[config.mk]
export PLATFORM = asap7
export DESIGN_NAME = bitcell_array_ctrl_flat
export DESIGN_NICKNAME = d
export VERILOG_FILES = /design/src/rtl/bitcell_array_ctrl_if.sv /design/src/rtl/bitcell_array_ctrl.sv /design/src/flat_wrapper.sv
export SDC_FILE = /design/constraint.sdc
export NUM_CORES = 1
export LEC_CHECK = 0
export BUFFER_PORTS_ARGS = -buffer_cell BUFx2_ASAP7_75t_R
export CAP_MARGIN = 20
export CORE_ASPECT_RATIO = 1.5
export CORE_MARGIN = 1
export CORE_UTILIZATION = 47
export CORNER = TC
export CTS_CLUSTER_DIAMETER = 15
export CTS_CLUSTER_SIZE = 14
export DETAILED_ROUTE_END_ITERATION = 10
export PLACE_DENSITY_LB_ADDON = 0.05
export SETUP_SLACK_MARGIN = 15.0
export SYNTH_ARGS = -nofsm -noshare
export SYNTH_HDL_FRONTEND = slang
export SYNTH_SLANG_ARGS = --single-unit
[constraint.sdc]
# times in ps, capacitances in fF
create_clock -name clk -period 654 [get_ports clk]
set_input_delay 32.7 -clock clk [delete_from_list [all_inputs] [get_ports clk]]
set_output_delay 32.7 -clock clk [all_outputs]
set_load 1 [all_outputs]
[src/rtl/bitcell_array_ctrl_if.sv]
// ---------------------------------------------------------------------------
// bitcell_array_ctrl_if
//
// Bundles the two requester ports and the shared response port of
// bitcell_array_ctrl.
//
// Signal summary:
//   req0_valid/req1_valid  requester -> ctrl   request pending
//   req0_ready/req1_ready  ctrl -> requester   request accepted this cycle
//   req0_we/req1_we        requester -> ctrl   1=write, 0=read
//   req0_addr/req1_addr    requester -> ctrl   row address
//   req0_wdata/req1_wdata  requester -> ctrl   write data
//   rsp0_valid/rsp1_valid  ctrl -> requester   one-cycle completion pulse
//   rsp_rdata              ctrl -> requester   read data (with rspN_valid)
//   rsp_err                ctrl -> requester   address out of range
//
// Modports: master = requester side, slave = controller side.
// ---------------------------------------------------------------------------
interface bitcell_array_ctrl_if #(
    parameter int WIDTH  = 8,
    parameter int ADDR_W = 4
);
    logic              req0_valid;
    logic              req0_ready;
    logic              req0_we;
    logic [ADDR_W-1:0] req0_addr;
    logic [WIDTH-1:0]  req0_wdata;

    logic              req1_valid;
    logic              req1_ready;
    logic              req1_we;
    logic [ADDR_W-1:0] req1_addr;
    logic [WIDTH-1:0]  req1_wdata;

    logic              rsp0_valid;
    logic              rsp1_valid;
    logic [WIDTH-1:0]  rsp_rdata;
    logic              rsp_err;

    modport master (
        output req0_valid, req0_we, req0_addr, req0_wdata,
        output req1_valid, req1_we, req1_addr, req1_wdata,
        input  req0_ready, req1_ready,
        input  rsp0_valid, rsp1_valid, rsp_rdata, rsp_err
    );

    modport slave (
        input  req0_valid, req0_we, req0_addr, req0_wdata,
        input  req1_valid, req1_we, req1_addr, req1_wdata,
        output req0_ready, req1_ready,
        output rsp0_valid, rsp1_valid, rsp_rdata, rsp_err
    );
endinterface

[src/rtl/bitcell_array_ctrl.sv]
// ---------------------------------------------------------------------------
// bitcell_array_ctrl
//
// Sequences a ROWS x WIDTH bitcell array for two round-robin arbitrated
// requesters. A cell writes whenever its select is high and the global read
// line is low, so every write parks data and read=0 before raising select,
// and drops select before read returns high.
//
// Ports:
//   clk       in   rising-edge clock
//   rst_n     in   synchronous active-low reset
//   bus       if   slave side of bitcell_array_ctrl_if (requests/responses)
//   busy      out  high in every state except IDLE
//   arr_sel   out  one-hot row select (or all zero)
//   arr_read  out  global read line
//   arr_in    out  column write data
//   arr_out   in   wired-OR of all cell outputs
// ---------------------------------------------------------------------------
module bitcell_array_ctrl #(
    parameter int WIDTH     = 8,
    parameter int ROWS      = 16,
    parameter int ADDR_W    = $clog2(ROWS),
    parameter int WR_CYCLES = 2,
    parameter int RD_CYCLES = 2
) (
    input  logic                 clk,
    input  logic                 rst_n,
    bitcell_array_ctrl_if.slave  bus,
    output logic                 busy,
    output logic [ROWS-1:0]      arr_sel,
    output logic                 arr_read,
    output logic [WIDTH-1:0]     arr_in,
    input  logic [WIDTH-1:0]     arr_out
);

    localparam logic [2:0] S_IDLE   = 3'd0;
    localparam logic [2:0] S_WSETUP = 3'd1;
    localparam logic [2:0] S_WSEL   = 3'd2;
    localparam logic [2:0] S_WHOLD  = 3'd3;
    localparam logic [2:0] S_RSEL   = 3'd4;
    localparam logic [2:0] S_DONE   = 3'd5;

    // The dwell counter counts down from N-1 to 0, so it only needs to hold
    // the larger of the two dwell lengths minus one.
    localparam int MAX_CYC = (WR_CYCLES > RD_CYCLES) ? WR_CYCLES : RD_CYCLES;
    localparam int CNT_W   = (MAX_CYC > 1) ? $clog2(MAX_CYC) : 1;
    localparam logic [CNT_W-1:0] WR_LOAD = CNT_W'(WR_CYCLES - 1);
    localparam logic [CNT_W-1:0] RD_LOAD = CNT_W'(RD_CYCLES - 1);

    // One extra bit so the range check also works when ROWS is a power of two.
    localparam logic [ADDR_W:0]  ROWS_LIM = (ADDR_W + 1)'(ROWS);
    localparam logic [ROWS-1:0]  SEL_ONE  = ROWS'(1);

    logic [2:0]        state;
    logic [CNT_W-1:0]  cnt;
    logic              ptr;
    logic              id_q;
    logic [ADDR_W-1:0] addr_q;

    logic              idle;
    logic              grant0;
    logic              grant1;
    logic              acc_id;
    logic              acc_we;
    logic [ADDR_W-1:0] acc_addr;
    logic [WIDTH-1:0]  acc_wdata;
    logic              acc_err;

    // Round-robin grant: ptr holds the last served requester, so on a tie the
    // other one wins. Gating with rst_n keeps ready low while reset is held.
    always_comb begin
        idle      = rst_n && (state == S_IDLE);
        grant0    = idle && bus.req0_valid && (!bus.req1_valid || ptr);
        grant1    = idle && bus.req1_valid && (!bus.req0_valid || !ptr);
        acc_id    = grant1;
        acc_we    = grant1 ? bus.req1_we    : bus.req0_we;
        acc_addr  = grant1 ? bus.req1_addr  : bus.req0_addr;
        acc_wdata = grant1 ? bus.req1_wdata : bus.req0_wdata;
        acc_err   = ({1'b0, acc_addr} >= ROWS_LIM);
    end

    assign bus.req0_ready = grant0;
    assign bus.req1_ready = grant1;

    // Main sequencer. arr_in holds the latched write data for the whole
    // write, so no separate wdata register is kept; the state itself records
    // whether the operation is a write or a read.
    always_ff @(posedge clk) begin
        if (!rst_n) begin
            state          <= S_IDLE;
            cnt            <= '0;
            ptr            <= 1'b1;
            id_q           <= 1'b0;
            addr_q         <= '0;
            busy           <= 1'b0;
            arr_sel        <= '0;
            arr_read       <= 1'b1;
            arr_in         <= '0;
            bus.rsp0_valid <= 1'b0;
            bus.rsp1_valid <= 1'b0;
            bus.rsp_rdata  <= '0;
            bus.rsp_err    <= 1'b0;
        end else begin
            case (state)
                S_IDLE: begin
                    if (grant0 || grant1) begin
                        ptr    <= acc_id;
                        id_q   <= acc_id;
                        addr_q <= acc_addr;
                        busy   <= 1'b1;
                        if (acc_err) begin
                            state          <= S_DONE;
                            bus.rsp_err    <= 1'b1;
                            bus.rsp_rdata  <= '0;
                            bus.rsp0_valid <= !acc_id;
                            bus.rsp1_valid <= acc_id;
                        end else if (acc_we) begin
                            state    <= S_WSETUP;
                            arr_in   <= acc_wdata;
                            arr_read <= 1'b0;
                        end else begin
                            state   <= S_RSEL;
                            arr_sel <= SEL_ONE << acc_addr;
                            cnt     <= RD_LOAD;
                        end
                    end
                end

                S_WSETUP: begin
                    state   <= S_WSEL;
                    arr_sel <= SEL_ONE << addr_q;
                    cnt     <= WR_LOAD;
                end

                S_WSEL: begin
                    if (cnt == '0) begin
                        state   <= S_WHOLD;
                        arr_sel <= '0;
                    end else begin
                        cnt <= cnt - 1'b1;
                    end
                end

                // Select is already low here, so read may return high safely.
                S_WHOLD: begin
                    state          <= S_DONE;
                    arr_read       <= 1'b1;
                    bus.rsp0_valid <= !id_q;
                    bus.rsp1_valid <= id_q;
                    bus.rsp_err    <= 1'b0;
                    bus.rsp_rdata  <= '0;
                end

                S_RSEL: begin
                    if (cnt == '0) begin
                        state          <= S_DONE;
                        arr_sel        <= '0;
                        bus.rsp_rdata  <= arr_out;
                        bus.rsp_err    <= 1'b0;
                        bus.rsp0_valid <= !id_q;
                        bus.rsp1_valid <= id_q;
                    end else begin
                        cnt <= cnt - 1'b1;
                    end
                end

                S_DONE: begin
                    state          <= S_IDLE;
                    busy           <= 1'b0;
                    bus.rsp0_valid <= 1'b0;
                    bus.rsp1_valid <= 1'b0;
                    bus.rsp_err    <= 1'b0;
                    bus.rsp_rdata  <= '0;
                end

                default: begin
                    state          <= S_IDLE;
                    busy           <= 1'b0;
                    arr_sel        <= '0;
                    arr_read       <= 1'b1;
                    bus.rsp0_valid <= 1'b0;
                    bus.rsp1_valid <= 1'b0;
                    bus.rsp_err    <= 1'b0;
                    bus.rsp_rdata  <= '0;
                end
            endcase
        end
    end

endmodule

[src/flat_wrapper.sv]
// flat-port wrapper written by rule: the top's interface ports become plain ports
module bitcell_array_ctrl_flat 
#(
    parameter int WIDTH     = 8,
    parameter int ROWS      = 16,
    parameter int ADDR_W    = $clog2(ROWS),
    parameter int WR_CYCLES = 2,
    parameter int RD_CYCLES = 2
)
  (clk, rst_n, busy, arr_sel, arr_read, arr_in, arr_out, bus_req0_valid, bus_req0_we, bus_req0_addr, bus_req0_wdata, bus_req1_valid, bus_req1_we, bus_req1_addr, bus_req1_wdata, bus_req0_ready, bus_req1_ready, bus_rsp0_valid, bus_rsp1_valid, bus_rsp_rdata, bus_rsp_err);
  bitcell_array_ctrl_if #(.WIDTH(WIDTH), .ADDR_W(ADDR_W)) bus_i ();
  input  logic clk;
  input  logic rst_n;
  output logic busy;
  output logic [ROWS-1:0] arr_sel;
  output logic arr_read;
  output logic [WIDTH-1:0] arr_in;
  input  logic [WIDTH-1:0] arr_out;
  input wire logic [$bits(bus_i.req0_valid)-1:0] bus_req0_valid;
  input wire logic [$bits(bus_i.req0_we)-1:0] bus_req0_we;
  input wire logic [$bits(bus_i.req0_addr)-1:0] bus_req0_addr;
  input wire logic [$bits(bus_i.req0_wdata)-1:0] bus_req0_wdata;
  input wire logic [$bits(bus_i.req1_valid)-1:0] bus_req1_valid;
  input wire logic [$bits(bus_i.req1_we)-1:0] bus_req1_we;
  input wire logic [$bits(bus_i.req1_addr)-1:0] bus_req1_addr;
  input wire logic [$bits(bus_i.req1_wdata)-1:0] bus_req1_wdata;
  output wire logic [$bits(bus_i.req0_ready)-1:0] bus_req0_ready;
  output wire logic [$bits(bus_i.req1_ready)-1:0] bus_req1_ready;
  output wire logic [$bits(bus_i.rsp0_valid)-1:0] bus_rsp0_valid;
  output wire logic [$bits(bus_i.rsp1_valid)-1:0] bus_rsp1_valid;
  output wire logic [$bits(bus_i.rsp_rdata)-1:0] bus_rsp_rdata;
  output wire logic [$bits(bus_i.rsp_err)-1:0] bus_rsp_err;
  assign bus_i.req0_valid = bus_req0_valid;
  assign bus_i.req0_we = bus_req0_we;
  assign bus_i.req0_addr = bus_req0_addr;
  assign bus_i.req0_wdata = bus_req0_wdata;
  assign bus_i.req1_valid = bus_req1_valid;
  assign bus_i.req1_we = bus_req1_we;
  assign bus_i.req1_addr = bus_req1_addr;
  assign bus_i.req1_wdata = bus_req1_wdata;
  assign bus_req0_ready = bus_i.req0_ready;
  assign bus_req1_ready = bus_i.req1_ready;
  assign bus_rsp0_valid = bus_i.rsp0_valid;
  assign bus_rsp1_valid = bus_i.rsp1_valid;
  assign bus_rsp_rdata = bus_i.rsp_rdata;
  assign bus_rsp_err = bus_i.rsp_err;
  bitcell_array_ctrl #(.WIDTH(WIDTH), .ROWS(ROWS), .ADDR_W(ADDR_W), .WR_CYCLES(WR_CYCLES), .RD_CYCLES(RD_CYCLES)) u_core (.clk(clk), .rst_n(rst_n), .bus(bus_i), .busy(busy), .arr_sel(arr_sel), .arr_read(arr_read), .arr_in(arr_in), .arr_out(arr_out));
endmodule
[asap7_excerpts/config.mk]
# Excerpt of asap7/config.mk
# A value set with ?= is a default, which the design's own settings replace.
export DONT_USE_CELLS          = *x1p*_ASAP7* *xp*_ASAP7*
export DONT_USE_CELLS          += SDF* ICG*
export IO_PLACER_H             ?= M4
export IO_PLACER_V             ?= M5
export MIN_ROUTING_LAYER       ?= M2
export MIN_CLK_ROUTING_LAYER   ?= M4
export MAX_ROUTING_LAYER       ?= M7
[asap7_excerpts/tech.lef]
# Excerpt of asap7/lef/asap7_tech_1x_201209.lef
LAYER M2
  TYPE ROUTING ;
  DIRECTION HORIZONTAL ;
  WIDTH 0.018 ;
  PITCH 0.045 0.036 ;
END M2
LAYER M3
  TYPE ROUTING ;
  DIRECTION VERTICAL ;
  PITCH 0.036 ;
  WIDTH 0.018 ;
END M3
LAYER M4
  TYPE ROUTING ;
  DIRECTION HORIZONTAL ;
  PITCH 0.048 ;
  WIDTH 0.024 ;
END M4
LAYER M5
  TYPE ROUTING ;
  DIRECTION VERTICAL ;
  PITCH 0.048 ;
  WIDTH 0.024 ;
END M5
LAYER M6
  TYPE ROUTING ;
  DIRECTION HORIZONTAL ;
  PITCH 0.064 ;
  WIDTH 0.032 ;
END M6
LAYER M7
  TYPE ROUTING ;
  DIRECTION VERTICAL ;
  PITCH 0.064 ;
  WIDTH 0.032 ;
  TYPE ROUTING ;
  DIRECTION VERTICAL ;
END M7
# Excerpt of asap7/lef/asap7sc7p5t_28_R_1x_220121a.lef
SITE asap7sc7p5t
  CLASS CORE ;
  SIZE 0.054 BY 0.270 ;
END asap7sc7p5t
[asap7_excerpts/setRC.tcl]
# Excerpt of asap7/setRC.tcl
# Resistance in kohm and capacitance in fF, per um of wire. Final timing uses extracted values instead.
set_layer_rc -layer M2 -resistance 4.62311E-02 -capacitance 1.84542E-01
set_layer_rc -layer M3 -resistance 3.63251E-02 -capacitance 1.53955E-01
set_layer_rc -layer M4 -resistance 2.03083E-02 -capacitance 1.89434E-01
set_layer_rc -layer M5 -resistance 1.93005E-02 -capacitance 1.71593E-01
set_layer_rc -layer M6 -resistance 1.18619E-02 -capacitance 1.76146E-01
set_layer_rc -layer M7 -resistance 1.25311E-02 -capacitance 1.47030E-01
set_wire_rc -signal -resistance 3.23151E-02 -capacitance 1.73323E-01
set_wire_rc -clock -resistance 5.13971E-02 -capacitance 1.44549E-01
[asap7_excerpts/cells.lib]
/* Parts of the Liberty data used for synthesis and timing (excerpt, values as in the source). It
   holds, for a selection of cell families, the type with the most instances after synthesis (run
   1). It also covers part of the worst setup path after synthesis (run 1). Some of that path's arcs
   have their delay table, in full. Of an arc's conditions, only those that set its delay on the
   path are kept. All files have the units and conditions of the first. Everything else is left out.
   */
/* asap7/lib/NLDM/asap7sc7p5t_AO_RVT_TT_nldm_211120.lib.gz */
library (asap7sc7p5t_AO_RVT_TT_nldm_211120) {
  delay_model : table_lookup;
  capacitive_load_unit (1,ff);
  leakage_power_unit : "1pW";
  time_unit : "1ps";
  voltage_unit : "1V";
  nom_temperature : 25;
  nom_voltage : 0.7;
  operating_conditions (PVT_0P7V_25C) {
    process : 1;
    temperature : 25;
    voltage : 0.7;
  }
  lu_table_template (delay_template_7x7_x1) {
    variable_1 : input_net_transition;
    variable_2 : total_output_net_capacitance;
  }
  cell (AO21x1_ASAP7_75t_R) {
    area : 0.08748;
    leakage_power () {
      value : 121.333;
    }
    pin (Y) {
      direction : output;
      function : "(A1 * A2) + (B)";
    }
    pin (A1) {
      direction : input;
      capacitance : 0.556025;
    }
    pin (A2) {
      direction : input;
      capacitance : 0.57002;
    }
    pin (B) {
      direction : input;
      capacitance : 0.570737;
    }
  }
  cell (AO32x1_ASAP7_75t_R) {
    area : 0.11664;
    pin (Y) {
      direction : output;
      function : "(A1 * A2 * A3) + (B1 * B2)";
      timing () {
        related_pin : "B1";
        timing_sense : positive_unate;
        timing_type : combinational;
        when : "(A1 * A2 * !A3 * B2)";
        cell_fall (delay_template_7x7_x1) {
          index_1 ("5, 10, 20, 40, 80, 160, 320");
          index_2 ("0.72, 1.44, 2.88, 5.76, 11.52, 23.04, 46.08");
          values ( \
            "28.1341, 31.5512, 37.2721, 47.3542, 66.3508, 103.86, 178.565", \
            "29.5465, 33.0748, 38.6973, 48.7076, 67.7304, 105.217, 179.944", \
            "32.463, 35.9005, 41.6236, 51.7072, 70.7364, 108.23, 182.956", \
            "38.9899, 42.4135, 48.0494, 58.1368, 77.1739, 114.661, 189.391", \
            "48.9623, 52.5583, 58.47, 68.7545, 87.906, 125.388, 200.053", \
            "62.83, 66.6937, 72.8497, 83.2436, 102.449, 140.196, 214.97", \
            "81.551, 85.9403, 92.5826, 103.306, 122.666, 160.253, 235.285" \
          );
        }
      }
    }
    pin (A1) {
      direction : input;
      capacitance : 0.502399;
    }
    pin (A2) {
      direction : input;
      capacitance : 0.416872;
    }
    pin (A3) {
      direction : input;
      capacitance : 0.465327;
    }
    pin (B1) {
      direction : input;
      capacitance : 0.443051;
    }
    pin (B2) {
      direction : input;
      capacitance : 0.401133;
    }
  }
}
/* asap7/lib/NLDM/asap7sc7p5t_INVBUF_RVT_TT_nldm_220122.lib.gz */
library (asap7sc7p5t_INVBUF_RVT_TT_nldm_211120) {
  cell (INVx1_ASAP7_75t_R) {
    area : 0.04374;
    leakage_power () {
      value : 51.1588;
    }
    pin (Y) {
      direction : output;
      function : "!A";
    }
    pin (A) {
      direction : input;
      capacitance : 0.619928;
    }
  }
}
/* asap7/lib/NLDM/asap7sc7p5t_SEQ_RVT_TT_nldm_220123.lib */
library (asap7sc7p5t_SEQ_RVT_TT_nldm_220123) {
  cell (DFFHQNx1_ASAP7_75t_R) {
    area : 0.2916;
    leakage_power () {
      value : 229.737;
    }
    pin (QN) {
      direction : output;
      function : "IQN";
    }
    pin (CLK) {
      direction : input;
      capacitance : 0.474736;
    }
    pin (D) {
      direction : input;
      capacitance : 0.558822;
    }
    ff (IQN,IQNN) {
      clocked_on : "CLK";
      next_state : "!D";
    }
  }
}
/* asap7/lib/NLDM/asap7sc7p5t_SIMPLE_RVT_TT_nldm_211120.lib.gz */
library (asap7sc7p5t_SIMPLE_RVT_TT_nldm_211120) {
  lu_table_template (delay_template_7x7_x1) {
    variable_1 : input_net_transition;
    variable_2 : total_output_net_capacitance;
  }
  cell (NAND3x2_ASAP7_75t_R) {
    area : 0.2916;
    pin (Y) {
      direction : output;
      function : "(!A) + (!B) + (!C)";
      timing () {
        related_pin : "A";
        timing_sense : negative_unate;
        timing_type : combinational;
        cell_rise (delay_template_7x7_x1) {
          index_1 ("5, 10, 20, 40, 80, 160, 320");
          index_2 ("1.44, 2.88, 5.76, 11.52, 23.04, 46.08, 92.16");
          values ( \
            "10.0111, 13.2101, 19.2395, 30.9823, 53.9194, 99.8116, 191.5", \
            "11.6855, 14.8976, 20.9829, 32.7412, 55.7795, 101.688, 193.45", \
            "15.0663, 18.3944, 24.4955, 36.3726, 59.4762, 105.506, 197.161", \
            "19.9792, 24.3837, 31.6093, 43.3951, 66.7025, 112.613, 204.164", \
            "27.0679, 33.1407, 42.8769, 57.9245, 81.8119, 127.144, 219.245", \
            "37.7032, 45.8685, 59.0778, 79.4407, 110.022, 157.381, 248.88", \
            "54.1809, 64.9756, 82.8188, 109.901, 152.677, 215.081, 310.711" \
          );
        }
      }
    }
    pin (A) {
      direction : input;
      capacitance : 2.64384;
    }
    pin (B) {
      direction : input;
      capacitance : 2.58437;
    }
    pin (C) {
      direction : input;
      capacitance : 2.38467;
    }
  }
}
[Use of the excerpt's cells after synthesis (run 1)]
Instances and area
  INVx1: count 53, area 2.318 sq um
  DFFHQNx1: count 46, area 13.414 sq um
  AO21x1: count 30, area 2.624 sq um
  AO32x1: count 7, area 0.816 sq um
  NAND3x2: count 1, area 0.292 sq um
  other types (26): count 153, area 15.819 sq um
  all cells: count 290, area 35.284 sq um

[Cell delays on the worst setup path before layout (run 1)]
No wires, ideal clock.
Start of the path
  kind: reg2reg
  launch clock arrival: 0.0 ps
Arc by arc
  DFFHQNx1: pins CLK to QN, edges rise to fall, input transition 0.0 ps, fanout 1, load capacitance 1.20 fF, arc delay 47.2 ps, arrival at the output 47.2 ps
  BUFx6f: pins A to Y, edges fall to fall, input transition 22.9 ps, fanout 10, load capacitance 9.21 fF, arc delay 26.6 ps, arrival at the output 73.8 ps
  NAND3x2: pins A to Y, edges fall to rise, input transition 15.4 ps, fanout 8, load capacitance 5.62 fF, arc delay 22.6 ps, arrival at the output 96.4 ps
  AO211x2: pins B to Y, edges rise to rise, input transition 41.3 ps, fanout 7, load capacitance 4.98 fF, arc delay 43.0 ps, arrival at the output 139.3 ps
  INVx3: pins A to Y, edges rise to fall, input transition 28.1 ps, fanout 5, load capacitance 2.56 fF, arc delay 11.7 ps, arrival at the output 151.1 ps
  AO32x1: pins B1 to Y, edges fall to fall, input transition 12.5 ps, fanout 1, load capacitance 0.63 fF, arc delay 29.8 ps, arrival at the output 180.9 ps
  BUFx3: pins A to Y, edges fall to fall, input transition 11.5 ps, fanout 5, load capacitance 4.19 fF, arc delay 22.8 ps, arrival at the output 203.8 ps
  OR3x1: pins A to Y, edges fall to fall, input transition 14.1 ps, fanout 4, load capacitance 2.20 fF, arc delay 34.7 ps, arrival at the output 238.5 ps
  OR3x2: pins B to Y, edges fall to fall, input transition 21.9 ps, fanout 3, load capacitance 3.28 fF, arc delay 43.3 ps, arrival at the output 281.8 ps
  OAI22x1: pins B2 to Y, edges fall to rise, input transition 20.9 ps, fanout 1, load capacitance 0.56 fF, arc delay 16.5 ps, arrival at the output 298.3 ps
At the end point
  data arrival time: 298.3 ps
  required time: 632.8 ps
  slack: 334.5 ps

==> results of run 1 <==
## state kept, by name, summed over array words and instances, names as in the netlist
register and flops:
u_core.arr_read 1, u_core.bus.rsp1_valid 1, u_core.addr_q 4, u_core.ptr 1
u_core.arr_in 8, u_core.state 3, u_core.arr_sel 16, u_core.bus.rsp_rdata 8
u_core.busy 1, u_core.bus.rsp0_valid 1, u_core.id_q 1, u_core.cnt 1
## power breakdown
part | switching [W] | internal (W)
Sequential | 0.0000185 | 0.000116
Clock | 0.0000266 | 0.0000112
Combinational | 0.000102 | 0.0000852
## metal layers
metal  global-route usage [%]  up-vias  routed length (um)
M1                          -     1116                   -
M2                       15.3     1408                 255
M3                       16.8      136                 364
M4                       3.99       33                  77
M5                       2.85        0                  24
M6                          0        0                   0
M7                          0        -                   0
## cells in the final DEF (no fill, tap or decap), drive strengths merged
master and count:
AOI21 3, OA211 18, NAND3 1, NAND2 14, AND3 24, OR3 8
XOR2 2, INV 55, OR4 2, OAI22 12, NOR2 1, AND4 4
AO22 1, AO211 1, AO221 2, OR2 1, TIELO 1, OA21 12
AOI221 1, NOR3 1, AND2 23, AO21 30, DFFHQN 46, AOI211 3
AO32 7, BUF 83
## per-stage QoR
stage / hold WS, ps / total power [W]
5_1_grt: 0.917 / 0.000374
3_3_place_gp: 52.1 / 0.000325
3_5_place_dp: 52.5 / 0.000326
6_report: 3.92 / 0.000360
2_1_floorplan: 50.7 / 0.000300
4_1_cts: 2.59 / 0.000361
## critical path, stage by stage (launching register included)
cell and delay [ps]:
DFFHQNx1 117, NAND3x2 63, AO211x2 64, INVx3 29
AO32x1 54, OR3x1 44, OR3x2 45, OAI22x1 17
## final cells by class
type / count / area [um2] / area share (%)
Multi-Input combinational cell: 171 / 18.0 / 42.5
Sequential cell: 46 / 13.4 / 31.7
Timing Repair Buffer: 77 / 5.61 / 13.3
Inverter: 54 / 2.39 / 5.66
Tap cell: 78 / 2.27 / 5.38
Clock buffer: 6 / 0.481 / 1.14
Clock inverter: 1 / 0.0729 / 0.173
Tie cell: 1 / 0.0437 / 0.104
## how the worst max path moves through the flow
stage | slack (ps) | startpoint | endpoint | depth (start not counted)
final | 195 | u_core.state[2] | u_core.arr_sel[2] | 7
after detailed placement | 209 | u_core.state[2] | u_core.arr_sel[6] | 7
after global routing | 180 | u_core.state[2] | u_core.arr_sel[2] | 7
after global placement | 212 | u_core.state[2] | u_core.arr_sel[6] | 7
after floorplan | 335 | u_core.state[1] | u_core.arr_sel[12] | 9
after CTS | 200 | u_core.state[2] | u_core.arr_sel[6] | 7
## kinds of logic after synthesis
family | after synthesis | share of synthesized area (%)
AOI/OAI and AO/OA | 90 | 29.0
and+or+nand+nor | 79 | 21.0
buffers and inverters | 72 | 11.0
DFF | 46 | 38.0
xor gates and xnor gates | 2 | 0.909
other | 1 | 0.124
## what timing repair did
item / 4_1_cts / 5_1_grt
hold endpoints to repair: 2 / 0
hold buffers: 2 / 0
endpoints found under the setup margin: 0 / 0
==> run metrics, run 1 <==
Place WS 209 ps; Post-CTS Resized 0; number of global-route vias before repair 2718; reg-to-reg slack, setup 195 ps; Pleak 36.5 nW; Final Skew 5.45 ps; synth cell count leaders 53 x INVx1, 46 x DFFHQNx1, 30 x AO21x1; Tightest Pin Transition 156 ps; share of cells above drive strength 1 41.6%; antenna-violating nets left 0; synthesized flop and latch total 46; n_diodes 0; clk slew on worst S/H paths 42 ps; Post-CTS Setup Inserts 0; final net count 394; Pwr Density 8520 nW/um2; Placed Area 41.6 um2; Post-synth ARST share 0%; top post-synthesis cells by area DFFHQNx1 38%, AO21x1 7.4%, INVx1 6.6%; Synth top area share 38.0%; fill count 456; critical setup path kind register to register; Num CTS Buffers 5; Final TNS setup 0 ps; starting density of the core 47.7%; Main synth FF type DFFHQNx1; worst endpoint required time 695 ps; area grow syn2layout 19.8%; peak supply drop 2170 uV; Synth Cell Area 35.3 um2; Fin. Hold Viols 0; syn avg cell area 0.122 um2; synth warn 1; Core ar. 73.9 um2; GRT overflow 0; Hold Path Origin arr_out[5]; port bufs 75; Reg-to-Reg Start u_core.state[2]; first-pass GRT wire length 1.17 mm; CTS sink cnt 46; post-synth cell types 31; Mapped Cells 290; fin crit share 70.2%; clock buffer depth 2; fin cells 434; worst skew pair latency 57 ps; reg2reg path depth 7; max cap viols 0; htree depth 2; drt total wl 721 um; CP Max Fanout 20; Final Max Tran Viols 0; Worst slew margin 51.2%; via count 2693; boundary pin count 77; Design Area, Final 42.3 um2; Die H 12.6 um; CTS tree done; Synthesized Nets 328; Hold Crit Endpoint u_core.bus.rsp_rdata[5]; Max Fclk 2180 MHz; Final WS setup 195 ps; Inst Count DP 425; min-delay worst type primary input to register; crit path time final 459 ps; CP Capture Type register; WHS Path Cells 3; final RePlAce weighted congestion 0.530; Pre-antenna DRT Iters 3; top cell type by total area after synthesis DFFHQNx1; RSZ-0062 raised after global routing no; detailed-route DRC error count 0; Die W 9.07 um; largest net degree at the start of global routing 37; Rows 39; vias per cell 6.21; most frequent cell after synthesis INVx1; Final setup viols 0; gr usage total 7.96%; status finished, final reports clean; sequential area share after synthesis 38.0%; DRT iter0 DRCs 74; routed length per instance 1.66 um; Finished Core Util 57.2%; RR Endpoint u_core.arr_sel[2]; post-DP HPWL 565 um; startpoint class of the critical path register; die area 114 um2; Arrival @ worst endpoint 500 ps; CTS Root Cell BUFx2
(Power assumes the default switching activity.)
==> run 2, diff against run 1 <==
==> constraint.sdc (replaced) <==
# times in ps, capacitances in fF
create_clock -name clk -period 480 [get_ports clk]
set_input_delay 24 -clock clk [delete_from_list [all_inputs] [get_ports clk]]
set_output_delay 24 -clock clk [all_outputs]
set_load 1 [all_outputs]
==> run 2 against run 1 <==
- clock-buffer cell count up 1
- clock skew shrank 0.41 ps
- highest routed layer unchanged
- clock power up 33%
- maximum frequency grew 10%
- worst setup slack lost 130 ps
==> run metrics, run 2 (synthesis gave the netlist of run 1 again) <==
status finished, final reports clean; post-DP HPWL 569 um; reg2reg path depth 7; Tightest Pin Transition 101 ps; peak supply drop 2430 uV; clk slew on worst S/H paths 38 ps; GRT overflow 0; CTS sink cnt 46; Pleak 37.1 nW; Rows 39; gr usage total 7.94%; WHS Path Cells 3; Fin. Hold Viols 0; crit path time final 417 ps; Pwr Density 11400 nW/um2; commonest non-fill, non-tap cell in the layout BUFx2; die area 114 um2; Core ar. 73.9 um2; Final TNS setup 0 ps; RSZ-0062 raised after global routing no; Clk pwr share 10.3%; WL M3 355 um; share of cells above drive strength 1 43.0%; CP Capture Type register; Internal Power 0.000291 W; M4 WL post-DR 71 um; Max Fclk 2400 MHz; Reg-to-Reg Start u_core.state[0]; starting density of the core 47.7%; clock buffer depth 2; Gate power share 53.3%; min-delay worst type primary input to register; Die W 9.07 um; Die H 12.6 um; sequential share of power 36.4%; Final Skew 5.04 ps; Num CTS Buffers 5; CTS tree done; sw power 0.000199 W; first-pass GRT wire length 1.16 mm; Design Area, Final 42.9 um2; RR Endpoint u_core.arr_sel[6]; antenna-violating nets left 0; startpoint class of the critical path register; detailed-route DRC error count 0; Worst slew margin 68.6%; max reg flops 16; largest net degree at the start of global routing 35; routed length per instance 1.61 um; worst endpoint required time 521 ps; boundary pin count 77; critical setup path kind register to register; Sw Ratio 40.6%; htree depth 2; area grow syn2layout 21.6%; via count 2676; n_diodes 0; biggest regs u_core.arr_sel (16), u_core.arr_in (8), u_core.bus.rsp_rdata (8); Hold Crit Endpoint u_core.busy; Final Max Tran Viols 0; fin crit share 86.8%; worst skew pair latency 56 ps; Pre-antenna DRT Iters 4; total power 0.000490 W; DRT M2 WL 261 um; Placed Area 41.7 um2; final net count 402; port bufs 75; drt total wl 715 um; number of global-route vias before repair 2662; CTS Root Cell BUFx2; final RePlAce weighted congestion 0.518; Top reg by flops u_core.arr_sel; Hold Path Origin rst_n; reg-to-reg slack, setup 63 ps; Arrival @ worst endpoint 457 ps; DRT iter0 DRCs 20; most frequent cells in the layout 90 x BUFx2, 53 x INVx1, 46 x DFFHQNx1, 30 x AO21x1, 24 x AND3x1; max cap viols 0; CP Max Fanout 16; Final setup viols 0; vias per cell 6.04
run 2: cell count changes in the layout (fill, tap and decap cells not counted), sizes merged:
cell  before  now
BUF       83   92
run 2: area by class of cell:
type	instances	area (um2)
flip-flops and latches	46	13.4
fillers	450	31.0
multi-input cells	171	18.0
repair buffers	85	6.23
clock inverters	1	0.0729
inverters	54	2.39
clock buffers	7	0.510
well taps	78	2.27
tie cells	1	0.0437
run 2: power by group through the flow:
stage,logic (W),clock network [W],registers [W]
CTS,0.000262,0.0000518,0.000178
floorplan,0.000232,0,0.000177
finish,0.000261,0.0000504,0.000178
global placement,0.000259,0,0.000184
detailed placement,0.000260,0,0.000184
global route,0.000275,0.0000548,0.000180
run 2: what timing repair did:
action / 4_1_cts / 5_1_grt
hold buffers: 8 / 0
setup buffers: 0 / 0
endpoints found under the hold margin: 8 / 0
resized for setup: 0 / 0
run 2: layer usage:
| metal | global-route usage, % | vias up | share of wire (%) |
|---|---|---|---|
| M1 | - | 1133 | - |
| M2 | 14.8 | 1377 | 37 |
| M3 | 17.0 | 126 | 50 |
| M4 | 3.99 | 40 | 9.9 |
| M5 | 2.89 | 0 | 3.8 |
| M6 | 0 | 0 | 0 |
| M7 | 0 | - | 0 |
run 2: worst max path at each step:
stage / endpoint / from / slack [ps]
after global placement: u_core.arr_sel[2] / u_core.state[0] / 78
final: u_core.arr_sel[6] / u_core.state[0] / 63
after floorplan: u_core.arr_sel[12] / u_core.state[1] / 161
after global routing: u_core.arr_sel[6] / u_core.state[0] / 50
after CTS: u_core.arr_sel[6] / u_core.state[0] / 64
after detailed placement: u_core.arr_sel[6] / u_core.state[0] / 75
run 2: stage by stage:
stage	instances	setup slack, ps	util, %	hold slack (ps)
2_1_floorplan	290	161	-	43.4
3_3_place_gp	427	77.9	56.4	52.0
3_5_place_dp	427	74.9	56.4	52.5
4_1_cts	443	63.8	58.0	2.10
5_1_grt	443	49.5	58.0	0.796
6_report	443	63.5	58.0	4.56
run 2: worst max-delay path, cell delays in order (launching register included):
cell and delay, ps:
DFFHQNx1 95, NAND3x2 49, AO211x2 62, INVx3 29, AO32x1 54, OR3x1 45
OR3x2 45, OAI22x1 17
==> run 3, diff against run 2 <==
--- a/config.mk
+++ b/config.mk
@@ -7,9 +7,11 @@
 export LEC_CHECK = 0
 export BUFFER_PORTS_ARGS = -buffer_cell BUFx2_ASAP7_75t_R
 export CAP_MARGIN = 20
+export CELL_PAD_IN_SITES_DETAIL_PLACEMENT = 1
+export CELL_PAD_IN_SITES_GLOBAL_PLACEMENT = 2
 export CORE_ASPECT_RATIO = 1.5
 export CORE_MARGIN = 1
-export CORE_UTILIZATION = 47
+export CORE_UTILIZATION = 33
 export CORNER = TC
 export CTS_CLUSTER_DIAMETER = 15
 export CTS_CLUSTER_SIZE = 14
==> run 3 against run 2 <==
- die area rose by 34%
- largest cell class unchanged
- critical path type unchanged
- largest power group unchanged
- maximum frequency barely moved
- power rose by 2.6%
- final area rose by 1.3%
- critical endpoint is now u_core.arr_sel[0]
- worst setup slack improved by 0.11 ps
==> run metrics, run 3 (synthesis gave the netlist of run 1 again) <==
status finished, final reports clean; DRT iter0 DRCs 51; crit-path cells NAND3x2, AO211x2, INVx3, AO32x1, OR3x1, OR3x2, OAI22x1; Max Fclk 2400 MHz; post-DP HPWL 667 um; Worst slew margin 66.9%; Core ar. 104 um2; antenna-violating nets left 0; Gate power share 53.3%; crit path time final 416 ps; fin crit share 86.7%; Fin. Hold Viols 0; via count 2745; CP Capture Type register; detailed-route DRC error count 0; sw power 0.000203 W; vias per cell 6.02; area grow syn2layout 23.1%; WHS Path Cells 3; final RePlAce weighted congestion 0.527; Final Skew 3.92 ps; Critical-path top delay cell DFFHQNx1; critical setup path kind register to register; Final setup viols 0; Top reg by flops u_core.arr_sel; total power 0.000503 W; Die W 10.4 um; Sw Ratio 40.3%; Placed Area 42.2 um2; Tightest Pin Transition 106 ps; port bufs 75; peak supply drop 2410 uV; starting density of the core 33.9%; n_diodes 0; final net count 403; fill count 711; clk slew on worst S/H paths 25 ps; most frequent cells in the layout 83 x BUFx2, 53 x INVx1, 46 x DFFHQNx1, 30 x AO21x1, 24 x AND3x1; Pre-antenna DRT Iters 3; min-delay worst type primary input to register; CTS Root Cell BUFx4; max cap viols 0; die area 153 um2; CP Max Fanout 16; drt total wl 831 um; Pwr Density 11600 nW/um2; Final TNS setup 0 ps; Internal Power 0.000300 W; largest net degree at the start of global routing 33; max reg flops 16; startpoint class of the critical path register; first-pass GRT wire length 1.35 mm; gr usage total 6.94%; Place WS 69.6 ps; GRT overflow 0; CTS tree done; RSZ-0062 raised after global routing no; clock buffer depth 2; biggest regs u_core.arr_sel (16), u_core.arr_in (8), u_core.bus.rsp_rdata (8); CTS sink cnt 46; Pleak 37.5 nW; Final WS setup 63.6 ps; sequential share of power 35.2%; boundary pin count 77; Num CTS Buffers 5; Post-CTS Setup Inserts 0; Arrival @ worst endpoint 459 ps; reg2reg path depth 7; Clk pwr share 11.5%; Rows 46; Design Area, Final 43.4 um2; worst endpoint required time 522 ps; commonest non-fill, non-tap cell in the layout BUFx2; Die H 14.7 um; slowest stage delay, CP 93 ps; Final Max Tran Viols 0; routed length per instance 1.82 um; share of cells above drive strength 1 42.9%; htree depth 2; worst skew pair latency 57 ps; number of global-route vias before repair 2839
-- run 3: layout make-up --
type | count | area (um2) | share of cell area, %
inverter | 54 | 2.39 | 5.51
timing repair buffer | 86 | 6.31 | 14.5
clock buffer | 6 | 0.627 | 1.44
sequential | 46 | 13.4 | 30.9
tie | 1 | 0.0437 | 0.101
tap | 92 | 2.68 | 6.18
multi-input combinational | 171 | 18.0 | 41.4
-- run 3: repair_timing --
action | 4_1_cts | 5_1_grt
resized for setup | 0 | 0
hold endpoints to repair | 7 | 1
hold buffers | 7 | 1
-- run 3: worst max-delay path: cells and delay by family (launching register included) --
kind | cells | cell delay (ps)
flops | 1 | 93
simple gates | 3 | 135
buf+inv | 1 | 31
compound gates | 3 | 135
-- run 3: final timing paths --
path	startpoint	to	slack (ps)
min	rst_n	u_core.ptr	3
min reg2reg	u_core.arr_sel[8]	u_core.arr_sel[8]	52
max reg2reg	u_core.state[1]	u_core.arr_sel[0]	64
max	u_core.state[1]	u_core.arr_sel[0]	64
-- run 3: metrics by stage --
| step | hold WS [ps] | util (%) | cells |
|---|---|---|---|
| after CTS | 0.261 | 41.7 | 455 |
| after global placement | 52.3 | 40.6 | 442 |
| after floorplan | 43.4 | - | 290 |
| final | 3.45 | 41.8 | 456 |
| after global routing | 1.68 | 41.8 | 456 |
| after detailed placement | 52.6 | 40.6 | 442 |
-- run 3: power by group through the flow --
stage | logic (W) | registers, W | clock network, W
floorplan | 0.000232 | 0.000177 | 0
global route | 0.000284 | 0.000178 | 0.0000623
detailed placement | 0.000268 | 0.000182 | 0
finish | 0.000268 | 0.000177 | 0.0000578
global placement | 0.000268 | 0.000182 | 0
CTS | 0.000270 | 0.000177 | 0.0000591
-- run 3: per-layer routing --
layer	up-vias	wire (um)	global-route usage, %	share of wire, %
M7	-	0	0	0
M6	0	0	0	0
M5	0	33	2.39	4.0
M4	38	51	2.55	6.1
M3	113	440	15.7	53
M2	1461	305	12.8	37
M1	1133	-	-	-
